The PDK used here is IHP SG13G2 with a modified .lib file: the timing, capacitance and power values were changed, while the .lef, .gds and wire RC files are unchanged. All results below are for the modified .lib, and differ from what the original PDK gives.

`src/rtl/mips_multicycle_control_if.sv`:
```
// Memory handshake bus between the multicycle control FSM and the memory port.
// Rev 1.0 - initial release.
`default_nettype none

interface mips_multicycle_control_if;
  logic mem_req;
  logic mem_ready;
  logic IorD;
  logic MemWrite;

  modport master (
    output mem_req,
    output IorD,
    output MemWrite,
    input  mem_ready
  );

  modport slave (
    input  mem_req,
    input  IorD,
    input  MemWrite,
    output mem_ready
  );
endinterface

`default_nettype wire

```
`src/rtl/mips_multicycle_control.sv`:
```
// Multicycle MIPS main control FSM: fetch/decode/execute/memory/write-back sequencing.
// Optional feature macro: CTRL_BNE_EN (adds bne through the BRANCH state). Rev 1.0.
`default_nettype none

module mips_multicycle_control (
  input  wire logic                 clk,
  input  wire logic                 rst,
  input  wire logic [5:0]           opcode,
  input  wire logic [5:0]           funct,
  mips_multicycle_control_if.master mem,
  output logic                      IRWrite,
  output logic                      RegWrite,
  output logic                      RegDst,
  output logic                      MemtoReg,
  output logic                      ALUSrcA,
  output logic [1:0]                ALUSrcB,
  output logic [1:0]                ALUOp,
  output logic [1:0]                PCSrc,
  output logic                      PCWrite,
  output logic                      Branch,
  output logic                      BranchNe,
  output logic                      illegal_op,
  output logic [3:0]                state
);

  localparam logic [5:0] OP_RTYPE = 6'b000000;
  localparam logic [5:0] OP_J     = 6'b000010;
  localparam logic [5:0] OP_BEQ   = 6'b000100;
  localparam logic [5:0] OP_BNE   = 6'b000101;
  localparam logic [5:0] OP_ADDI  = 6'b001000;
  localparam logic [5:0] OP_LW    = 6'b100011;
  localparam logic [5:0] OP_SW    = 6'b101011;
  localparam logic [5:0] FN_JR    = 6'b001000;

  typedef enum logic [3:0] {
    S_FETCH   = 4'd0,
    S_DECODE  = 4'd1,
    S_MEMADR  = 4'd2,
    S_MEMRD   = 4'd3,
    S_MEMWB   = 4'd4,
    S_MEMWR   = 4'd5,
    S_EXECUTE = 4'd6,
    S_ALUWB   = 4'd7,
    S_JR      = 4'd8,
    S_BRANCH  = 4'd9,
    S_ADDIEX  = 4'd10,
    S_ADDIWB  = 4'd11,
    S_JUMP    = 4'd12
  } state_e;

  typedef struct packed {
    logic       mem_req;
    logic       ior_d;
    logic       mem_write;
    logic       reg_write;
    logic       reg_dst;
    logic       mem_to_reg;
    logic       alu_src_a;
    logic [1:0] alu_src_b;
    logic [1:0] alu_op;
    logic [1:0] pc_src;
    logic       pc_write;
    logic       branch;
    logic       branch_ne;
  } ctrl_t;

  // Moore decode; FETCH's IRWrite/PCWrite are added combinationally from mem_ready.
  function automatic ctrl_t decode(state_e s, logic bne);
    ctrl_t c;
    c = '0;
    case (s)
      S_FETCH: begin
        c.mem_req   = 1'b1;
        c.alu_src_b = 2'b01;
      end
      S_DECODE: c.alu_src_b = 2'b11;
      S_MEMADR: begin
        c.alu_src_a = 1'b1;
        c.alu_src_b = 2'b10;
      end
      S_MEMRD: begin
        c.mem_req = 1'b1;
        c.ior_d   = 1'b1;
      end
      S_MEMWB: begin
        c.reg_write  = 1'b1;
        c.mem_to_reg = 1'b1;
      end
      S_MEMWR: begin
        c.mem_req   = 1'b1;
        c.ior_d     = 1'b1;
        c.mem_write = 1'b1;
      end
      S_EXECUTE: begin
        c.alu_src_a = 1'b1;
        c.alu_op    = 2'b10;
      end
      S_ALUWB: begin
        c.reg_dst   = 1'b1;
        c.reg_write = 1'b1;
      end
      S_JR: begin
        c.alu_src_a = 1'b1;
        c.alu_op    = 2'b10;
        c.pc_write  = 1'b1;
      end
      S_BRANCH: begin
        c.alu_src_a = 1'b1;
        c.alu_op    = 2'b01;
        c.pc_src    = 2'b01;
        c.branch    = ~bne;
        c.branch_ne = bne;
      end
      S_ADDIEX: begin
        c.alu_src_a = 1'b1;
        c.alu_src_b = 2'b10;
      end
      S_ADDIWB: c.reg_write = 1'b1;
      S_JUMP: begin
        c.pc_src   = 2'b10;
        c.pc_write = 1'b1;
      end
      default: c = '0;
    endcase
    return c;
  endfunction

  state_e state_q, state_d;
  ctrl_t  ctrl_q, ctrl_d;
  logic   illegal_d;
  logic   is_bne;

  always_comb begin
`ifdef CTRL_BNE_EN
    is_bne = (opcode == OP_BNE);
`else
    is_bne = 1'b0;
`endif
  end

  always_comb begin
    state_d   = state_q;
    illegal_d = 1'b0;
    case (state_q)
      S_FETCH:   if (mem.mem_ready) state_d = S_DECODE;
      S_DECODE: begin
        case (opcode)
          OP_LW, OP_SW: state_d = S_MEMADR;
          OP_RTYPE:     state_d = (funct == FN_JR) ? S_JR : S_EXECUTE;
          OP_BEQ:       state_d = S_BRANCH;
`ifdef CTRL_BNE_EN
          OP_BNE:       state_d = S_BRANCH;
`endif
          OP_ADDI:      state_d = S_ADDIEX;
          OP_J:         state_d = S_JUMP;
          default: begin
            state_d   = S_FETCH;
            illegal_d = 1'b1;
          end
        endcase
      end
      S_MEMADR:  state_d = (opcode == OP_SW) ? S_MEMWR : S_MEMRD;
      S_MEMRD:   if (mem.mem_ready) state_d = S_MEMWB;
      S_MEMWR:   if (mem.mem_ready) state_d = S_FETCH;
      S_EXECUTE: state_d = S_ALUWB;
      S_ADDIEX:  state_d = S_ADDIWB;
      default:   state_d = S_FETCH;
    endcase
    // Opcode is already stable when leaving DECODE, so BRANCH's flavour can be registered.
    ctrl_d = decode(state_d, is_bne);
  end

  always_ff @(posedge clk or negedge rst) begin
    if (!rst) begin
      state_q <= S_FETCH;
      ctrl_q  <= decode(S_FETCH, 1'b0);
    end else begin
      state_q <= state_d;
      ctrl_q  <= ctrl_d;
    end
  end

  assign mem.mem_req  = ctrl_q.mem_req;
  assign mem.IorD     = ctrl_q.ior_d;
  assign mem.MemWrite = ctrl_q.mem_write;
  assign IRWrite      = (state_q == S_FETCH) & mem.mem_ready;
  assign PCWrite      = ctrl_q.pc_write | IRWrite;
  assign RegWrite     = ctrl_q.reg_write;
  assign RegDst       = ctrl_q.reg_dst;
  assign MemtoReg     = ctrl_q.mem_to_reg;
  assign ALUSrcA      = ctrl_q.alu_src_a;
  assign ALUSrcB      = ctrl_q.alu_src_b;
  assign ALUOp        = ctrl_q.alu_op;
  assign PCSrc        = ctrl_q.pc_src;
  assign Branch       = ctrl_q.branch;
  assign BranchNe     = ctrl_q.branch_ne;
  assign illegal_op   = illegal_d;
  assign state        = state_q;

endmodule

`default_nettype wire

```
`src/flat_wrapper.sv`:
```
// flat-port wrapper written by rule: the top's interface ports become plain ports
module mips_multicycle_control_flat 
  (clk, rst, opcode, funct, IRWrite, RegWrite, RegDst, MemtoReg, ALUSrcA, ALUSrcB, ALUOp, PCSrc, PCWrite, Branch, BranchNe, illegal_op, state, mem_mem_req, mem_IorD, mem_MemWrite, mem_mem_ready);
  mips_multicycle_control_if mem_i ();
  input  wire logic clk;
  input  wire logic rst;
  input  wire logic [5:0] opcode;
  input  wire logic [5:0] funct;
  output logic IRWrite;
  output logic RegWrite;
  output logic RegDst;
  output logic MemtoReg;
  output logic ALUSrcA;
  output logic [1:0] ALUSrcB;
  output logic [1:0] ALUOp;
  output logic [1:0] PCSrc;
  output logic PCWrite;
  output logic Branch;
  output logic BranchNe;
  output logic illegal_op;
  output logic [3:0] state;
  output wire logic [$bits(mem_i.mem_req)-1:0] mem_mem_req;
  output wire logic [$bits(mem_i.IorD)-1:0] mem_IorD;
  output wire logic [$bits(mem_i.MemWrite)-1:0] mem_MemWrite;
  input wire logic [$bits(mem_i.mem_ready)-1:0] mem_mem_ready;
  assign mem_mem_req = mem_i.mem_req;
  assign mem_IorD = mem_i.IorD;
  assign mem_MemWrite = mem_i.MemWrite;
  assign mem_i.mem_ready = mem_mem_ready;
  mips_multicycle_control u_core (.clk(clk), .rst(rst), .opcode(opcode), .funct(funct), .mem(mem_i), .IRWrite(IRWrite), .RegWrite(RegWrite), .RegDst(RegDst), .MemtoReg(MemtoReg), .ALUSrcA(ALUSrcA), .ALUSrcB(ALUSrcB), .ALUOp(ALUOp), .PCSrc(PCSrc), .PCWrite(PCWrite), .Branch(Branch), .BranchNe(BranchNe), .illegal_op(illegal_op), .state(state));
endmodule
```
`config.mk`:
```
export PLATFORM = ihp-sg13g2
export DESIGN_NAME = mips_multicycle_control_flat
export DESIGN_NICKNAME = d
export VERILOG_FILES = /design/src/rtl/mips_multicycle_control_if.sv /design/src/rtl/mips_multicycle_control.sv /design/src/flat_wrapper.sv
export SDC_FILE = /design/constraint.sdc
export NUM_CORES = 1
export LEC_CHECK = 0
export BUFFER_PORTS_ARGS = -buffer_cell sg13g2_buf_4
export CAP_MARGIN = 20
export CORE_UTILIZATION = 40
export DETAILED_ROUTE_END_ITERATION = 6
export GPL_ROUTABILITY_DRIVEN = 0
export HOLD_SLACK_MARGIN = 0.02
export LIB_FILES = /design/modified/sg13g2_stdcell_typ_1p20V_25C.lib
export PLACE_DENSITY = 0.63
export SETUP_SLACK_MARGIN = 0.2
export SYNTH_ARGS = -nofsm -noshare
export SYNTH_HDL_FRONTEND = slang
export SYNTH_SLANG_ARGS = --single-unit
```
`constraint.sdc`:
```
create_clock -name clk -period 2.5 [get_ports clk]
set_input_delay 0.125 -clock clk [delete_from_list [all_inputs] [get_ports clk]]
set_output_delay 0.125 -clock clk [all_outputs]
set_load 0.01 [all_outputs]
```
`ihp-sg13g2_excerpts/config.mk`:
```
# From ihp-sg13g2/config.mk (excerpt)
# The design's config.mk overrides what is set with ?=.
export DONT_USE_CELLS += \
sg13g2_lgcp_1 \
sg13g2_sighold \
sg13g2_slgcp_1 \
sg13g2_dfrbp_2
export CORE_MARGIN ?= 17.5
export PLACE_DENSITY ?= 0.65
export MIN_ROUTING_LAYER    ?= Metal2
export MAX_ROUTING_LAYER    ?= Metal5
```
`ihp-sg13g2_excerpts/tech.lef`:
```
# From ihp-sg13g2/lef/sg13g2_tech.lef (excerpt)
LAYER Metal2
  TYPE ROUTING ;
  DIRECTION VERTICAL ;
  PITCH 0.48 ;
  WIDTH 0.20 ;
END Metal2
LAYER Metal3
  TYPE ROUTING ;
  DIRECTION HORIZONTAL ;
  PITCH 0.42 ;
  WIDTH 0.20 ;
END Metal3
LAYER Metal4
  TYPE ROUTING ;
  DIRECTION VERTICAL ;
  PITCH 0.48 ;
  WIDTH 0.20 ;
END Metal4
LAYER Metal5
  TYPE ROUTING ;
  DIRECTION HORIZONTAL ;
  PITCH 0.42 ;
  WIDTH 0.20 ;
END Metal5
# From ihp-sg13g2/lef/sg13g2_stdcell.lef (excerpt)
SITE CoreSite
  CLASS CORE ;
  SIZE 0.48 BY 3.78 ;
END CoreSite
```
`ihp-sg13g2_excerpts/setRC.tcl`:
```
# From ihp-sg13g2/setRC.tcl (excerpt)
# kohm/um and pF/um, for estimates until the routed wires are extracted.
set_layer_rc -layer Metal2 -resistance 2.53519E-03 -capacitance 1.69121E-04
set_layer_rc -layer Metal3 -resistance 1.54329E-03 -capacitance 1.82832E-04
set_layer_rc -layer Metal4 -resistance 6.31424E-04 -capacitance 1.66454E-04
set_layer_rc -layer Metal5 -resistance 6.84051E-04 -capacitance 8.57431E-05
set_wire_rc -signal -resistance 2.07259E-03 -capacitance 1.73072E-04
set_wire_rc -clock -resistance 2.48603E-03 -capacitance 1.44812E-04
```
`ihp-sg13g2_excerpts/modified/cells.lib`:
```
/* Modified .lib (not the original IHP SG13G2 values) */
/* Excerpt of the modified library that the flow read. It holds, for a selection of cell families,
   the type with the most instances after synthesis of the first run. Some cells of the worst setup
   path after synthesis of the first run are included. Some of that path's arcs have their delay
   table, with only the index points near the path's slews and loads. Of an arc's conditions, only
   those that set its delay on the path are kept. The other tables are samples, cut to their first
   index points. Everything else is left out. */
/* /design/modified/sg13g2_stdcell_typ_1p20V_25C.lib (modified) */
library (sg13g2_stdcell_typ_1p20V_25C) {
  delay_model : table_lookup;
  capacitive_load_unit (1,pf);
  leakage_power_unit : "1pW";
  time_unit : "1ns";
  voltage_unit : "1V";
  nom_voltage : 1.2;
  power_lut_template (POWER_7x7ds1) {
    variable_1 : input_transition_time;
    variable_2 : total_output_net_capacitance;
  }
  lu_table_template (TIMING_DELAY_7x7ds1) {
    variable_1 : input_net_transition;
    variable_2 : total_output_net_capacitance;
  }
  power_lut_template (passive_POWER_7x1ds1) {
    variable_1 : input_transition_time;
  }
  cell (sg13g2_a21oi_1) {
    area : 9.072;
    cell_leakage_power : 130.504;
    pin (Y) {
      direction : "output";
      function : "!((A1*A2)+B1)";
      internal_power () {
        related_pin : "B1";
        rise_power (POWER_7x7ds1) {
          index_1 ("0.0186, 0.0966");
          index_2 ("0.001, 0.0234, 0.039");
          values ( \
            "0.00321898, 0.00386123, 0.00380199", \
            "0.00313366, 0.00350401, 0.00357296" \
          );
        }
      }
    }
    pin (A1) {
      direction : "input";
      capacitance : 0.00364684;
      rise_capacitance : 0.00361296;
      fall_capacitance : 0.00368072;
    }
    pin (A2) {
      direction : "input";
      capacitance : 0.00368988;
      rise_capacitance : 0.00374594;
      fall_capacitance : 0.00363382;
    }
    pin (B1) {
      direction : "input";
      capacitance : 0.00348273;
      rise_capacitance : 0.00356805;
      fall_capacitance : 0.00339743;
    }
  }
  cell (sg13g2_a221oi_1) {
    area : 14.5152;
    pin (Y) {
      direction : "output";
      function : "!((A1*A2)+(B1*B2)+C1)";
      timing () {
        related_pin : "C1";
        timing_sense : negative_unate;
        timing_type : combinational;
        when : "(!A1 * !A2 * B1 * !B2)";
        cell_rise (TIMING_DELAY_7x7ds1) {
          index_1 ("0.0186, 0.0966, 0.174");
          index_2 ("0.001, 0.0234");
          values ( \
            "0.0833445, 0.312202", \
            "0.12225, 0.356447", \
            "0.14973, 0.400378" \
          );
        }
      }
    }
    pin (A1) {
      direction : "input";
      capacitance : 0.00358953;
      rise_capacitance : 0.00355891;
      fall_capacitance : 0.00362014;
    }
    pin (A2) {
      direction : "input";
      capacitance : 0.00363299;
      rise_capacitance : 0.00369142;
      fall_capacitance : 0.00357457;
    }
    pin (B1) {
      direction : "input";
      capacitance : 0.00353868;
      rise_capacitance : 0.00352861;
      fall_capacitance : 0.00354875;
    }
    pin (B2) {
      direction : "input";
      capacitance : 0.00365491;
      rise_capacitance : 0.00373315;
      fall_capacitance : 0.00357669;
    }
    pin (C1) {
      direction : "input";
      capacitance : 0.00345564;
      rise_capacitance : 0.00354938;
      fall_capacitance : 0.0033619;
    }
  }
  cell (sg13g2_and2_1) {
    area : 9.072;
    cell_leakage_power : 200.911;
    pin (X) {
      direction : "output";
      function : "(A*B)";
      timing () {
        related_pin : "A";
        timing_sense : positive_unate;
        timing_type : combinational;
        cell_rise (TIMING_DELAY_7x7ds1) {
          index_1 ("0.0186, 0.0966");
          index_2 ("0.001, 0.0234, 0.039");
          values ( \
            "0.127954, 0.260708, 0.345055", \
            "0.19008, 0.324713, 0.408913" \
          );
        }
      }
    }
    pin (A) {
      direction : "input";
      capacitance : 0.00274596;
      rise_capacitance : 0.00274792;
      fall_capacitance : 0.002744;
    }
    pin (B) {
      direction : "input";
      capacitance : 0.00273901;
      rise_capacitance : 0.00279666;
      fall_capacitance : 0.00268136;
    }
  }
  cell (sg13g2_buf_1) {
    area : 7.2576;
    cell_leakage_power : 115.833;
    pin (X) {
      direction : "output";
      function : "A";
    }
    pin (A) {
      direction : "input";
      capacitance : 0.00221812;
      rise_capacitance : 0.00224688;
      fall_capacitance : 0.00218937;
    }
  }
  cell (sg13g2_buf_2) {
    area : 9.072;
    pin (X) {
      direction : "output";
      function : "A";
      timing () {
        related_pin : "A";
        timing_sense : positive_unate;
        timing_type : combinational;
        cell_rise (TIMING_DELAY_7x7ds1) {
          index_1 ("0.0186, 0.0966");
          index_2 ("0.001, 0.0468");
          values ( \
            "0.0678426, 0.152704", \
            "0.113145, 0.199315" \
          );
        }
      }
    }
    pin (A) {
      direction : "input";
      capacitance : 0.00256687;
      rise_capacitance : 0.00260974;
      fall_capacitance : 0.00252401;
    }
  }
  cell (sg13g2_dfrbpq_1) {
    area : 48.9888;
    cell_leakage_power : 689.197;
    pin (Q) {
      direction : "output";
      function : "IQ";
      timing () {
        related_pin : "CLK";
        timing_sense : non_unate;
        timing_type : rising_edge;
        cell_rise (TIMING_DELAY_7x7ds1) {
          index_1 ("0.0186, 0.0966");
          index_2 ("0.001, 0.0234");
          values ( \
            "0.234468, 0.332334", \
            "0.290824, 0.389553" \
          );
        }
      }
    }
    pin (CLK) {
      direction : "input";
      capacitance : 0.00324053;
      rise_capacitance : 0.00347414;
      fall_capacitance : 0.00296797;
      internal_power () {
        rise_power (passive_POWER_7x1ds1) {
          index_1 ("0.0186, 0.0966");
          values ( \
            "0.0110468, 0.0106605" \
          );
        }
      }
    }
    pin (D) {
      direction : "input";
      capacitance : 0.00166096;
      rise_capacitance : 0.00164915;
      fall_capacitance : 0.00167277;
    }
    pin (RESET_B) {
      direction : "input";
      capacitance : 0.00595139;
      rise_capacitance : 0.00596301;
      fall_capacitance : 0.0059417;
    }
    ff (IQ,IQN) {
      clear : "RESET_B'";
      clocked_on : "CLK";
      next_state : "D";
    }
  }
  cell (sg13g2_inv_1) {
    area : 5.4432;
    cell_leakage_power : 92.6147;
    pin (Y) {
      direction : "output";
      function : "!(A)";
      timing () {
        related_pin : "A";
        timing_sense : negative_unate;
        timing_type : combinational;
        cell_rise (TIMING_DELAY_7x7ds1) {
          index_1 ("0.0186, 0.0966, 0.174");
          index_2 ("0.001, 0.0234, 0.039");
          values ( \
            "0.0329035, 0.135835, 0.205019", \
            "0.0637334, 0.203806, 0.275747", \
            "0.0791349, 0.257648, 0.337979" \
          );
        }
      }
    }
    pin (A) {
      direction : "input";
      capacitance : 0.0029248;
      rise_capacitance : 0.00297758;
      fall_capacitance : 0.00287202;
    }
  }
  cell (sg13g2_mux2_1) {
    area : 18.144;
    cell_leakage_power : 209.388;
    pin (X) {
      direction : "output";
      function : "(!S*A0)+(S*A1)";
      timing () {
        related_pin : "A0";
        timing_sense : positive_unate;
        timing_type : combinational;
        cell_rise (TIMING_DELAY_7x7ds1) {
          index_1 ("0.0186, 0.0966, 0.174");
          index_2 ("0.001, 0.0234");
          values ( \
            "0.101869, 0.192928", \
            "0.147661, 0.239148", \
            "0.178822, 0.271461" \
          );
        }
      }
    }
    pin (A0) {
      direction : "input";
      capacitance : 0.00311422;
      rise_capacitance : 0.00316177;
      fall_capacitance : 0.00306665;
    }
    pin (A1) {
      direction : "input";
      capacitance : 0.00323076;
      rise_capacitance : 0.00327813;
      fall_capacitance : 0.0031834;
    }
    pin (S) {
      direction : "input";
      capacitance : 0.00565635;
      rise_capacitance : 0.00570818;
      fall_capacitance : 0.00560451;
    }
  }
  cell (sg13g2_nand2b_1) {
    area : 9.072;
    cell_leakage_power : 164.631;
    pin (Y) {
      direction : "output";
      function : "!(!A_N*B)";
      internal_power () {
        related_pin : "B";
        rise_power (POWER_7x7ds1) {
          index_1 ("0.0186, 0.0966");
          index_2 ("0.001, 0.0234");
          values ( \
            "0.00236301, 0.00254011", \
            "0.00219568, 0.00238755" \
          );
        }
      }
    }
    pin (A_N) {
      direction : "input";
      capacitance : 0.00244398;
      rise_capacitance : 0.00247659;
      fall_capacitance : 0.00241136;
    }
    pin (B) {
      direction : "input";
      capacitance : 0.00329765;
      rise_capacitance : 0.00342664;
      fall_capacitance : 0.00316867;
    }
  }
  cell (sg13g2_nand3_1) {
    area : 9.072;
    pin (Y) {
      direction : "output";
      function : "!(A*B*C)";
      timing () {
        related_pin : "B";
        timing_sense : negative_unate;
        timing_type : combinational;
        cell_fall (TIMING_DELAY_7x7ds1) {
          index_1 ("0.174, 0.3294");
          index_2 ("0.001, 0.0234");
          values ( \
            "0.104152, 0.27498", \
            "0.129105, 0.333209" \
          );
        }
      }
    }
    pin (A) {
      direction : "input";
      capacitance : 0.00313895;
      rise_capacitance : 0.00317816;
      fall_capacitance : 0.00309974;
    }
    pin (B) {
      direction : "input";
      capacitance : 0.00328034;
      rise_capacitance : 0.00339525;
      fall_capacitance : 0.00316544;
    }
    pin (C) {
      direction : "input";
      capacitance : 0.0032473;
      rise_capacitance : 0.00337927;
      fall_capacitance : 0.00311532;
    }
  }
  cell (sg13g2_nor2_1) {
    area : 7.2576;
    cell_leakage_power : 68.8265;
    pin (Y) {
      direction : "output";
      function : "!(A+B)";
    }
    pin (A) {
      direction : "input";
      capacitance : 0.00246295;
      rise_capacitance : 0.00243987;
      fall_capacitance : 0.00248604;
    }
    pin (B) {
      direction : "input";
      capacitance : 0.00236444;
      rise_capacitance : 0.00242414;
      fall_capacitance : 0.00230473;
    }
  }
  cell (sg13g2_nor2_2) {
    area : 10.8864;
    pin (Y) {
      direction : "output";
      function : "!(A+B)";
      timing () {
        related_pin : "A";
        timing_sense : negative_unate;
        timing_type : combinational;
        cell_fall (TIMING_DELAY_7x7ds1) {
          index_1 ("0.0186, 0.0966, 0.174");
          index_2 ("0.001, 0.0234, 0.039");
          values ( \
            "0.0456345, 0.0980766, 0.131994", \
            "0.0943575, 0.177494, 0.219422", \
            "0.121762, 0.231191, 0.28387" \
          );
        }
      }
    }
    pin (A) {
      direction : "input";
      capacitance : 0.00470069;
      rise_capacitance : 0.00466366;
      fall_capacitance : 0.00473772;
    }
    pin (B) {
      direction : "input";
      capacitance : 0.0045395;
      rise_capacitance : 0.00465841;
      fall_capacitance : 0.00442058;
    }
  }
  cell (sg13g2_o21ai_1) {
    area : 9.072;
    cell_leakage_power : 124.107;
    pin (Y) {
      direction : "output";
      function : "!((A1+A2)*B1)";
      timing () {
        related_pin : "A1";
        timing_sense : negative_unate;
        timing_type : combinational;
        cell_rise (TIMING_DELAY_7x7ds1) {
          index_1 ("0.0186, 0.0966");
          index_2 ("0.001, 0.0234, 0.039");
          values ( \
            "0.0795414, 0.266116, 0.393871", \
            "0.113464, 0.304678, 0.43277" \
          );
        }
      }
    }
    pin (A1) {
      direction : "input";
      capacitance : 0.00343898;
      rise_capacitance : 0.00353346;
      fall_capacitance : 0.0033445;
    }
    pin (A2) {
      direction : "input";
      capacitance : 0.00340741;
      rise_capacitance : 0.00359809;
      fall_capacitance : 0.00321673;
    }
    pin (B1) {
      direction : "input";
      capacitance : 0.00327382;
      rise_capacitance : 0.00336561;
      fall_capacitance : 0.00318203;
    }
  }
  cell (sg13g2_or3_1) {
    area : 12.7008;
    cell_leakage_power : 198.734;
    pin (X) {
      direction : "output";
      function : "(A+B+C)";
      timing () {
        related_pin : "C";
        timing_sense : positive_unate;
        timing_type : combinational;
        cell_rise (TIMING_DELAY_7x7ds1) {
          index_1 ("0.174, 0.3294, 0.6408");
          index_2 ("0.001, 0.0234");
          values ( \
            "0.214681, 0.341543", \
            "0.274315, 0.407692", \
            "0.356865, 0.505297" \
          );
        }
      }
    }
    pin (A) {
      direction : "input";
      capacitance : 0.00272394;
      rise_capacitance : 0.00273505;
      fall_capacitance : 0.00271284;
    }
    pin (B) {
      direction : "input";
      capacitance : 0.00265401;
      rise_capacitance : 0.0026926;
      fall_capacitance : 0.00261542;
    }
    pin (C) {
      direction : "input";
      capacitance : 0.00252323;
      rise_capacitance : 0.00262436;
      fall_capacitance : 0.00242212;
    }
  }
  cell (sg13g2_tielo) {
    area : 7.2576;
    cell_leakage_power : 70.5746;
    pin (L_LO) {
      direction : "output";
      function : "0";
    }
  }
  cell (sg13g2_xor2_1) {
    area : 14.5152;
    cell_leakage_power : 258.744;
    pin (X) {
      direction : "output";
      function : "(A^B)";
      timing () {
        related_pin : "A";
        timing_sense : non_unate;
        timing_type : combinational;
        cell_rise (TIMING_DELAY_7x7ds1) {
          index_1 ("0.0186, 0.0966, 0.174");
          index_2 ("0.001, 0.0234");
          values ( \
            "0.062837, 0.204014", \
            "0.0934534, 0.239431", \
            "0.11219, 0.269244" \
          );
        }
      }
    }
    pin (A) {
      direction : "input";
      capacitance : 0.0053431;
      rise_capacitance : 0.00540669;
      fall_capacitance : 0.0052795;
    }
    pin (B) {
      direction : "input";
      capacitance : 0.00477612;
      rise_capacitance : 0.0048516;
      fall_capacitance : 0.00470064;
    }
  }
}
```
# results with the modified .lib
### Word level (Yosys, flattened, before mapping)

Cells that the tools add are included.

| operators by class | value |
|---|---|
| bitwise logic cells | 2 |
| equality and inequality tests | 24 |
| reductions and logical operators | 12 |
| mux-type cells | 21 |

Operators by type and width:

| cell | count |
|---|---|
| $pmux W4 S7 | 1 |
| $eq A4 B3 Y1 const B | 6 |
| $eq A4 B4 Y1 const B | 6 |
| $pmux W4 S5 | 1 |
| $eq A4 B2 Y1 const B | 4 |
| $mux W4 | 4 |
| $eq A6 B4 Y1 const B | 2 |
| $eq A6 B6 Y1 const B | 2 |
| $mux W1 | 10 |
| $reduce_or A2 Y1 | 5 |
| $eq A4 B1 Y1 const B | 2 |
| $logic_not A4 Y1 | 2 |
| $pmux W2 S2 | 2 |
| $eq A6 B2 Y1 const B | 1 |
| $eq A6 B3 Y1 const B | 1 |
| $logic_not A6 Y1 | 1 |
| $pmux W2 S3 | 1 |
| $reduce_or A3 Y1 | 2 |
| $reduce_or A6 Y1 | 1 |
| $reduce_or A5 Y1 | 1 |
| $mux W3 | 1 |
| $mux W2 | 1 |
| $and A1 B1 Y1 | 1 |
| $or A1 B1 Y1 | 1 |

| word-level totals | value |
|---|---|
| output and inout bits | 22 |
| flip-flop bits (word level) | 20 |

### Depth between registers and ports, before layout

Gate-level depths: netlist of the first run.

| logic depth | value |
|---|---|
| depth after elaboration | 7 |
| mapped depth | 9 |

### Worst setup path after synthesis of the first run

Ideal clock, no wire load.

| timing | value |
|---|---|
| path type | register -> register |
| from | register u_core.state_q[0], in the netlist u_core.state[0] |
| to | register u_core.ctrl_q, in the netlist u_core.ALUOp[1] |
| library setup time | 0.185 ns |
| path buffers | 1 |
| slack | 0.535 ns |
| data arrival time | 1.780 ns |
| required time | 2.315 ns |
| stages on the path, launching flop included | 8 |
| cells stage by stage | dfrbpq_1 > buf_2 > nor2b_2 > nand3_1 > a221oi_1 > or3_1 > nor2_2 > a21o_1 |

RTL lines:

| item | line | RTL |
|---|---|---|
| start: declaration | mips_multicycle_control.sv:128 | `state_e state_q, state_d;` |
| start signal: assignment | mips_multicycle_control.sv:178 | `state_q <= state_d;` |
| end signal: assignment | mips_multicycle_control.sv:176 | `ctrl_q <= decode(S_FETCH, 1'b0);` |
| end signal: assignment | mips_multicycle_control.sv:179 | `ctrl_q <= ctrl_d;` |
| end: declaration | mips_multicycle_control.sv:129 | `ctrl_t ctrl_q, ctrl_d;` |

### Final worst setup path of the first run

| timing | value |
|---|---|
| from | register u_core.state_q[0], in the netlist u_core.state[0] |
| to | output port PCWrite |

| between the ends | value |
|---|---|
| cells in the longest elaborated chain, start to end | 3 |

Ends and longest elaborated chain:

| item | line | RTL |
|---|---|---|
| $logic_not A4 Y1 | mips_multicycle_control.sv:186 | `assign IRWrite = (state_q == S_FETCH) & mem.mem_ready;` |
| $and A1 B1 Y1 | mips_multicycle_control.sv:186 |  |
| $or A1 B1 Y1 | mips_multicycle_control.sv:187 | `assign PCWrite = ctrl_q.pc_write \| IRWrite;` |
| end: declaration | flat_wrapper.sv:17 | `output logic PCWrite;` |

No other way between the ends.

### The excerpt's cells in the synthesized netlist of the first run

Instances and area:

| cell type | count | total area (sq um) |
|---|---|---|
| dfrbpq_1 | 17 | 832.8 |
| inv_1 | 11 | 59.9 |
| a21oi_1 | 10 | 90.7 |
| nand2b_1 | 9 | 81.6 |
| o21ai_1 | 9 | 81.6 |
| nor2_1 | 9 | 65.3 |
| buf_1 | 7 | 50.8 |
| nand3_1 | 6 | 54.4 |
| a221oi_1 | 3 | 43.5 |
| or3_1 | 3 | 38.1 |
| and2_1 | 3 | 27.2 |
| nor2_2 | 2 | 21.8 |
| buf_2 | 2 | 18.1 |
| mux2_1 | 1 | 18.1 |
| xor2_1 | 1 | 14.5 |
| tielo | 1 | 7.3 |
| types not in the excerpt (15) | 34 | 370.1 |
| total | 128 | 1,876.1 |

### Slew, load and delay along the worst setup path after synthesis of the first run

Ideal clock, no wire load.

| launch | value |
|---|---|
| path type | register -> register |
| clock arrival at the launching flip-flop | 0.0000 ns |

Arc by arc:

| cell type | timing arc | edges | slew at the input (ns) | fanout | load (pF) | arc delay (ns) |
|---|---|---|---|---|---|---|
| dfrbpq_1 | CLK -> Q | rise -> rise | 0.0000 | 2 | 0.0126 | 0.2716 |
| buf_2 | A -> X | rise -> rise | 0.0926 | 9 | 0.0256 | 0.1570 |
| nor2b_2 | B_N -> Y | rise -> rise | 0.0782 | 7 | 0.0233 | 0.3352 |
| nand3_1 | B -> Y | rise -> fall | 0.2483 | 2 | 0.0058 | 0.1562 |
| a221oi_1 | C1 -> Y | fall -> rise | 0.1083 | 4 | 0.0120 | 0.2421 |
| or3_1 | C -> X | rise -> rise | 0.2982 | 3 | 0.0108 | 0.3204 |
| nor2_2 | A -> Y | rise -> fall | 0.1145 | 2 | 0.0070 | 0.1245 |
| a21o_1 | A2 -> X | fall -> fall | 0.0774 | 1 | 0.0017 | 0.1727 |

| at the end point | value |
|---|---|
| data arrival time | 1.7798 ns |
| required time | 2.3148 ns |
| slack | 0.5350 ns |

# results with the modified .lib
==> results of run 1 <==
## sequential cells by signal, summed over array words and instances, names as in the netlist
name                 count
u_core.ALUOp             1
u_core.ALUSrcA           1
u_core.mem.MemWrite      1
u_core.mem.mem_req       1
u_core.mem.IorD          1
u_core.state             4
u_core.PCSrc             1
u_core.ctrl_q            1
u_core.MemtoReg          1
u_core.Branch            1
u_core.RegWrite          1
u_core.RegDst            1
u_core.ALUSrcB           2
## Yosys cell counts, drive strengths merged
master,number,area share [%]
and3,2,1.4
xor2,1,0.77
nor2,11,4.6
nand2b,9,4.4
dfrbpq,17,44
o21ai,9,4.4
nor4,4,3.5
tielo,1,0.39
nand4,2,1.2
nor3,6,3.3
nand3,6,2.9
nor2b,7,3.6
or2,2,0.97
buf,10,4.4
a21o,2,1.4
or3,3,2.0
and2,3,1.5
a22oi,1,0.58
nand2,5,1.9
a221oi,3,2.3
nand3b,1,0.68
a21oi,10,4.8
inv,12,3.8
mux2,1,0.97
## repair_timing
action | 4_1_cts | 5_1_grt
endpoints found under the setup margin | 0 | 3
resized for setup | 0 | 0
endpoints found under the hold margin | 0 | 0
setup buffers | 0 | 3
## cell type report
class	count	area share [%]
clock buffer	8	3.63
timing repair buffer	43	23.2
sequential	17	34.0
tie	1	0.296
inverter	12	2.89
multi-input combinational	88	36.0
## final timing paths
| kind | start | slack [ns] | endpoint |
|---|---|---|---|
| min reg2reg | u_core.state[1]$_DFF_PN0_ | 0.65 | u_core.RegWrite$_DFF_PN0_ |
| max reg2reg | u_core.state[1]$_DFF_PN0_ | 0.45 | u_core.ALUOp[1]$_DFF_PN0_ |
| max | u_core.state[0]$_DFF_PN0_ | 0.45 | PCWrite |
| min in group clk | mem_mem_ready | 0.20 | u_core.MemtoReg$_DFF_PN0_ |
| min | rst | 0.14 | u_core.state[1]$_DFF_PN0_ |
| max in group asynchronous | rst | 1.64 | u_core.mem.mem_req$_DFF_PN1_ |
## metrics by stage
step / cell area (um2) / util [%] / setup slack, ns / total power [mW]
after global routing: 2450 / 55.9 / 0.255 / 1.06
after floorplan: 1880 / - / 0.535 / 0.713
after detailed placement: 2340 / 53.4 / 0.248 / 0.863
after CTS: 2430 / 55.4 / 0.289 / 1.01
final: 2450 / 55.9 / 0.447 / 1.00
after global placement: 2340 / 53.4 / 0.312 / 0.864
## cell families after synthesis
kind of cell | Yosys count | synth area share (%)
and+or+nand+nor | 61 | 31.8
AOI/OAI and AO/OA | 25 | 13.4
buffers and inverters | 22 | 8.22
DFF | 17 | 44.4
xor gates and xnor gates | 1 | 0.774
muxes | 1 | 0.967
other | 1 | 0.387
## power by group through the flow
stage / Clock [mW] / Sequential [mW] / Combinational [mW]
after floorplan: 0 / 0.477 / 0.236
after global placement: 0 / 0.482 / 0.382
after detailed placement: 0 / 0.484 / 0.379
after CTS: 0.148 / 0.476 / 0.381
after global routing: 0.162 / 0.480 / 0.421
final: 0.146 / 0.476 / 0.380
## routing by layer
metal	GRT usage [%]	up-vias	routed length, um
Metal5	0	-	9
Metal4	0	2	35
Metal3	7.98	11	1690
Metal2	13.3	456	2090
Metal1	-	521	-
==> results_dict.tcl, run 1 <==
set metrics [dict create \
    pwr-share-comb_pct 37.9 \
    num_vias 990 \
    worstPathMaxFanout 7 \
    drt_first_pass_iters 4 \
    core_area_um2 4380 \
    synthesis.area_um2 1880 \
    hpwlAfterDp_um 3080 \
    ios 37 \
    worst_slew_pin_slew_ns 0.470 \
    path_cells "buf_1 > nor2b_1 > nand2_1 > nor2_1 > or2_1 > buf_4" \
    area_delta_synth_final_pct 30.6 \
    path_buf_inv 2 \
    p_per_area_nw_per_um2 409 \
    diodes 0 \
    cts_root_buf "buf_2" \
    route.detailed.drc 0 \
    row_count 17 \
    yosys_register_bits 17 \
    grt_max_degree 9 \
    syn-num-nets 143 \
    clockBufferDepth 2 \
    dp_cells 158 \
    grt_pass1_vias 993 \
    ys.warnings.count 1 \
    synthDistinctLibCells 31 \
    clock_latency_ns 0.24 \
    seq_power_share_pct 47.6 \
    max_slew_margin_pct 81.3 \
    syn_avg_cell_area_um2 14.7 \
    peakVddDrop_mv 2.04 \
    switching_share_pct 28.5 \
    clkSlewWorstSetupHoldPaths_ns 0.07 \
    grt_first_pass_wirelength_um 6000 \
    critPathMaxStageDelay_ns 0.38 \
    cp_top_family "simple AND/OR/NAND/NOR gates" \
    cts_made_buffers 5 \
    critPathSlowestCell "nor2_1" \
    internal-power_mw 0.716 \
    yosysSeqAreaShare_pct 44.4 \
    switching_power_mw 0.286 \
    final_cells 169 \
    finalHoldViolCount 0 \
    wl_per_cell_um 22.7 \
    fin_crit_ns 2.05 \
    critPathArrivalTime_ns 1.93 \
    fin_nets 183 \
    worst_setup_path_start_kind "register" \
    drv_fanout 0 \
    grt-ovfl-total 0 \
    critPathRequiredTime_ns 2.38 \
    reg2reg_depth 7 \
    rsz0062_at_grt "false" \
    cts.htree.levels 2 \
    nFillCells 253 \
    ff_latch_area_um2 833 \
    power.leakage_nw 164 \
    path_depth 6 \
    layout_common_cells "38 x buf_4, 17 x dfrbpq_1, 11 x inv_1, 10 x a21oi_1" \
    fmax_mhz 487 \
    cts.sinks 17 \
    io_buffer_count 35 \
    dr.first_iter.drc_count 79 \
    drive_gt1_share_pct 30.2 \
    status "complete, no violations" \
    nWellTaps 0 \
    cts_hold_buffers 0 \
    die_w_um 103 \
    multi_input_area_um2 882 \
    cap_violations 0 \
    cts_tree "done" \
    skew_ns 0.00533 \
    slew_viol_final 0 \
    die_h_um 103 \
    setup_violations 0 \
    track_usage_pct 5.15 \
    final.setup.tns_ns 0 \
    die-area_um2 10700 \
    via_per_inst 5.86 \
    hold_ws_ns 0.144 \
    worstSetupEndpointType "output port" \
    totalWireLength_um 3830 \
    ant_nets 0 \
    antenna_found_initial 0 \
    syn_inst 128 \
    final_common_cell "buf_4" \
    min_period_over_period_pct 82.1 \
    critical_path_class "reg -> out" \
    clkPwrFrac_pct 14.5 \
    hold_path_class "in -> async" \
    start_util_pct 42.8 \
]
Power figures use the tool's default switching activity.
==> run 2: changes to the inputs <==
Clock period 2.5 ns to 2.1 ns, I/O delays scaled along.
# results with the modified .lib
==> results_dict.tcl, run 2 (synthesized netlist as in run 1, its figures left out) <==
set metrics [dict create \
    critPathSlowestCell "dfrbpq_2" \
    fin_nets 218 \
    largest_reg_flops 4 \
    peakVddDrop_mv 2.16 \
    hold_path_class "in -> async" \
    nWellTaps 0 \
    drv_fanout 0 \
    ios 37 \
    drive_gt1_share_pct 29.9 \
    totalWireLength_um 4140 \
    final_common_cell "buf_1" \
    slew_viol_final 0 \
    max_slew_margin_pct 85.9 \
    critPathRequiredTime_ns 2.00 \
    switching_share_pct 29.0 \
    area_delta_synth_final_pct 46.2 \
    wl_per_cell_um 20.3 \
    die_h_um 103 \
    multi_input_area_um2 905 \
    reg2reg_slack_ns 0.24 \
    reg2reg_depth 7 \
    cp_common_cell "buf_1" \
    ant_nets 0 \
    cap_violations 0 \
    pwr-share-comb_pct 43.6 \
    worstSetupEndpointType "output port" \
    utilization_pct 62.6 \
    drt_first_pass_iters 4 \
    r2r-end "u_core.ALUSrcA$_DFF_PN0_" \
    antenna_found_initial 0 \
    critical_path_class "reg -> out" \
    worstPathMaxFanout 4 \
    row_count 17 \
    num_vias 1092 \
    hpwlAfterDp_um 3270 \
    core_area_um2 4380 \
    cts.sinks 17 \
    timing.critical_path.from "u_core.state[0]$_DFF_PN0_" \
    nFillCells 236 \
    path_buf_inv 15 \
    status "complete, no violations" \
    cts_tree "done" \
    cp_top_family "buffers and inverters" \
    diodes 0 \
    die-area_um2 10700 \
    ff_latch_area_um2 838 \
    track_usage_pct 5.37 \
    grt_pass1_vias 1028 \
    switching_power_mw 0.382 \
    grt_first_pass_wirelength_um 6310 \
    r2r-start "u_core.state[0]$_DFF_PN0_" \
    die_w_um 103 \
    clock_latency_ns 0.24 \
    start_util_pct 42.8 \
    via_per_inst 5.35 \
    dr.first_iter.drc_count 64 \
    setup_ws_ns 0.197 \
    final.setup.tns_ns 0 \
    worst_slew_pin_slew_ns 0.353 \
    rsz0062_at_grt "true" \
    critPathArrivalTime_ns 1.80 \
    min_period_over_period_pct 90.6 \
    clkSlewWorstSetupHoldPaths_ns 0.07 \
    dp_cells 171 \
    io_buffer_count 35 \
    critPathMaxStageDelay_ns 0.32 \
    clockBufferDepth 2 \
    setup_violations 0 \
    grt_max_degree 9 \
    finalHoldViolCount 0 \
    power.leakage_nw 142 \
    clkPwrFrac_pct 13.2 \
    grt-ovfl-total 0 \
    cts_made_buffers 5 \
    route.detailed.drc 0 \
    cts.htree.levels 2 \
    skew_ns 0.00489 \
    final_cells 204 \
    cts_root_buf "buf_2" \
    p_per_area_nw_per_um2 480 \
    internal-power_mw 0.934 \
    layout_common_cells "40 x buf_1, 39 x buf_4, 14 x dfrbpq_1, 10 x inv_1, 10 x a21oi_1" \
    dp_slack_ns 0.147 \
    fmax_mhz 525 \
    worst_setup_path_start_kind "register" \
    seq_power_share_pct 43.2 \
    path_cells "buf_1 > buf_1 > buf_1 > buf_1 > buf_1 > buf_1 > buf_1 > buf_1 > buf_1 > buf_1 > buf_1 > buf_1 > buf_1 > buf_1 > buf_4" \
    fin_crit_ns 1.90 \
]
[run 2: what timing repair did]
action,4_1_cts,5_1_grt
resized for setup,3,7
hold buffers,0,0
gates cloned,0,0
endpoints found under the setup margin,3,10
setup buffers,2,23
pin swaps,2,8
[run 2: layout make-up]
cell class	instances	share of cell area, %
clock buffers	8	3.24
inverters	12	2.65
multi-input cells	88	33.0
flip-flops and latches	17	30.6
tie cells	1	0.265
repair buffers	78	30.3
[run 2: worst max-delay path by stage]
stage / end / slack, ns / cells after the start
finish: state[0] / 0.20 / 15
CTS: u_core.mem.mem_req$_DFF_PN1_ / 0.21 / 7
detailed placement: u_core.ALUSrcA$_DFF_PN0_ / 0.15 / 8
floorplan: u_core.ALUOp[1]$_DFF_PN0_ / 0.21 / 7
global placement: u_core.ALUSrcA$_DFF_PN0_ / 0.17 / 8
global route: state[0] / 0.04 / 15
[run 2: metal layers]
metal   vias up  routed length (um)  global-route usage (%)
Metal1      596                   -                       -
Metal2      478                2270                    14.6
Metal3       18                1750                    7.81
Metal4        0                 123                       0
Metal5        -                   0                       0
[run 2: power groups by stage]
stage	Clock [mW]	Sequential [mW]	Combinational, mW
after floorplan	0	0.572	0.291
after global placement	0	0.575	0.475
after detailed placement	0	0.576	0.479
after CTS	0.178	0.569	0.493
after global routing	0.193	0.575	0.632
final	0.174	0.569	0.573
[run 2: through the flow]
stage	hold WS (ns)	total power, mW	cell area, um2
3_3_place_gp	0.400	1.05	2430
5_1_grt	0.111	1.40	2740
3_5_place_dp	0.396	1.06	2430
6_report	0.147	1.32	2740
4_1_cts	0.133	1.24	2550
2_1_floorplan	0.251	0.863	1890
==> run 3: changes to the inputs <==
Settings changed: CORE_AREA set to 18 18 81 84, CORE_UTILIZATION 40 to unset, DIE_AREA set to 0 0 99 102, PLACE_DENSITY 0.63 to 0.74.
# results with the modified .lib
==> results_dict.tcl, run 3 (synthesized netlist as in run 1, its figures left out) <==
set metrics [dict create \
    die_w_um 99 \
    wl_per_cell_um 20.4 \
    drive_gt1_share_pct 31.9 \
    slew_viol_final 0 \
    worstSetupEndpointType "register" \
    diodes 0 \
    utilization_pct 65.1 \
    cts_root_buf "buf_2" \
    drt_first_pass_iters 4 \
    worst_setup_path_start_kind "register" \
    via_per_inst 5.48 \
    min_period_over_period_pct 90.2 \
    final_common_cell "buf_4" \
    finalInstanceArea_um2 2610 \
    cp_common_cell "buf_2" \
    worst_slew_pin_slew_ns 0.322 \
    nWellTaps 0 \
    cts_hold_buffers 0 \
    ant_nets 0 \
    hold_ws_ns 0.154 \
    setup_violations 0 \
    nFillCells 210 \
    cts_tree "done" \
    grt_first_pass_wirelength_um 6340 \
    critPathArrivalTime_ns 1.95 \
    hpwlAfterDp_um 3150 \
    row_count 17 \
    area_delta_synth_final_pct 39.2 \
    final.setup.tns_ns 0 \
    dr.max_layer_used "Metal4" \
    max_slew_margin_pct 87.2 \
    peakVddDrop_mv 2.17 \
    hold_path_class "in -> async" \
    io_buffer_count 35 \
    skew_ns 0.00698 \
    cts.sinks 17 \
    largest_reg_flops 4 \
    die-area_um2 10100 \
    cap_violations 0 \
    p_total_mw 1.25 \
    finalHoldViolCount 0 \
    layout_common_cells "38 x buf_4, 24 x buf_1, 13 x dfrbpq_1, 11 x inv_1, 10 x a21oi_1" \
    clkSlewWorstSetupHoldPaths_ns 0.07 \
    power.leakage_nw 125 \
    dr.first_iter.drc_count 90 \
    num_vias 1031 \
    grt_max_degree 9 \
    track_usage_pct 5.69 \
    fin_crit_ns 1.89 \
    route.detailed.drc 0 \
    p_per_area_nw_per_um2 480 \
    die_h_um 102 \
    antenna_found_initial 0 \
    wl_metal4_um 156 \
    critPathMaxStageDelay_ns 0.32 \
    grt_pass1_vias 1030 \
    route.metal3.wl_um 1640 \
    placed_area_um2 2450 \
    start_util_pct 46.8 \
    critical_path_class "reg -> reg" \
    status "complete, no violations" \
    worstPathMaxFanout 5 \
    path_cells "nor2b_2 > buf_2 > nand4_1 > a21oi_1 > nor3_2 > buf_2 > inv_4 > nand3b_1 > inv_1 > o21ai_1" \
    clock_latency_ns 0.23 \
    drv_fanout 0 \
    fmax_mhz 528 \
    critPathSlowestCell "dfrbpq_2" \
    wl_metal2_um 2030 \
    core_area_um2 4010 \
    fin_nets 202 \
    cts_made_buffers 5 \
    ios 37 \
    clockBufferDepth 2 \
    cts.htree.levels 2 \
    totalWireLength_um 3830 \
    rsz0062_at_grt "true" \
    critPathRequiredTime_ns 2.16 \
    grt-ovfl-total 0 \
]
run 3: cell types whose count changed in the layout (fill, tap and decap cells not counted), sizes merged:
cell,delta
buf,-16
run 3: what timing repair did:
action / CTS / global route
gates resized for setup: 1 / 7
endpoints found under the setup margin: 3 / 9
setup buffers: 1 / 5
pin swaps: 1 / 1
hold endpoints to repair: 0 / 0
gates cloned: 0 / 0
run 3: critical path: cells and delay by family, from the launching register on:
kind	cells	cell delay, ns
AOI/OAI and AO/OA	2	0.25
DFF	1	0.32
and+or+nand+nor	4	0.65
buffers and inverters	4	0.49
run 3: final cells by class:
class	count	area [um2]	area share, %
multi-input combinational	88	894	34.3
sequential	17	840	32.2
timing repair buffer	62	709	27.2
clock buffer	8	88.9	3.41
inverter	12	70.8	2.71
tie	1	7.26	0.278
run 3: where the power goes:
part | switching, mW | internal [mW]
combinational | 0.248 | 0.266
sequential | 0.0261 | 0.539
clock | 0.0797 | 0.0951
total | 0.354 | 0.900
run 3: path summary, 6_finish.rpt:
check	from	end	slack [ns]	depth (start not counted)
max	u_core.state[0]$_DFF_PN0_	u_core.mem.mem_req$_DFF_PN1_	0.21	10
min	rst	u_core.state[2]$_DFF_PN0_	0.15	1
min in group clk	mem_mem_ready	u_core.MemtoReg$_DFF_PN0_	0.17	3
min reg2reg	u_core.state[1]$_DFF_PN0_	u_core.RegDst$_DFF_PN0_	0.54	2
max reg2reg	u_core.state[0]$_DFF_PN0_	u_core.mem.mem_req$_DFF_PN1_	0.21	10
max in group asynchronous	rst	u_core.RegDst$_DFF_PN0_	1.57	2
run 3: stage by stage:
step | cells | setup slack [ns]
after global placement | 174 | 0.214
after floorplan | 128 | 0.213
after detailed placement | 174 | 0.195
after CTS | 183 | 0.208
final | 188 | 0.205
after global routing | 188 | 0.0757
run 3: routing by layer:
| layer | GRT usage [%] | vias up |
|---|---|---|
| Metal2 | 15.1 | 439 |
| Metal4 | 0 | 0 |
| Metal5 | 0 | - |
| Metal3 | 8.36 | 25 |
| Metal1 | - | 567 |
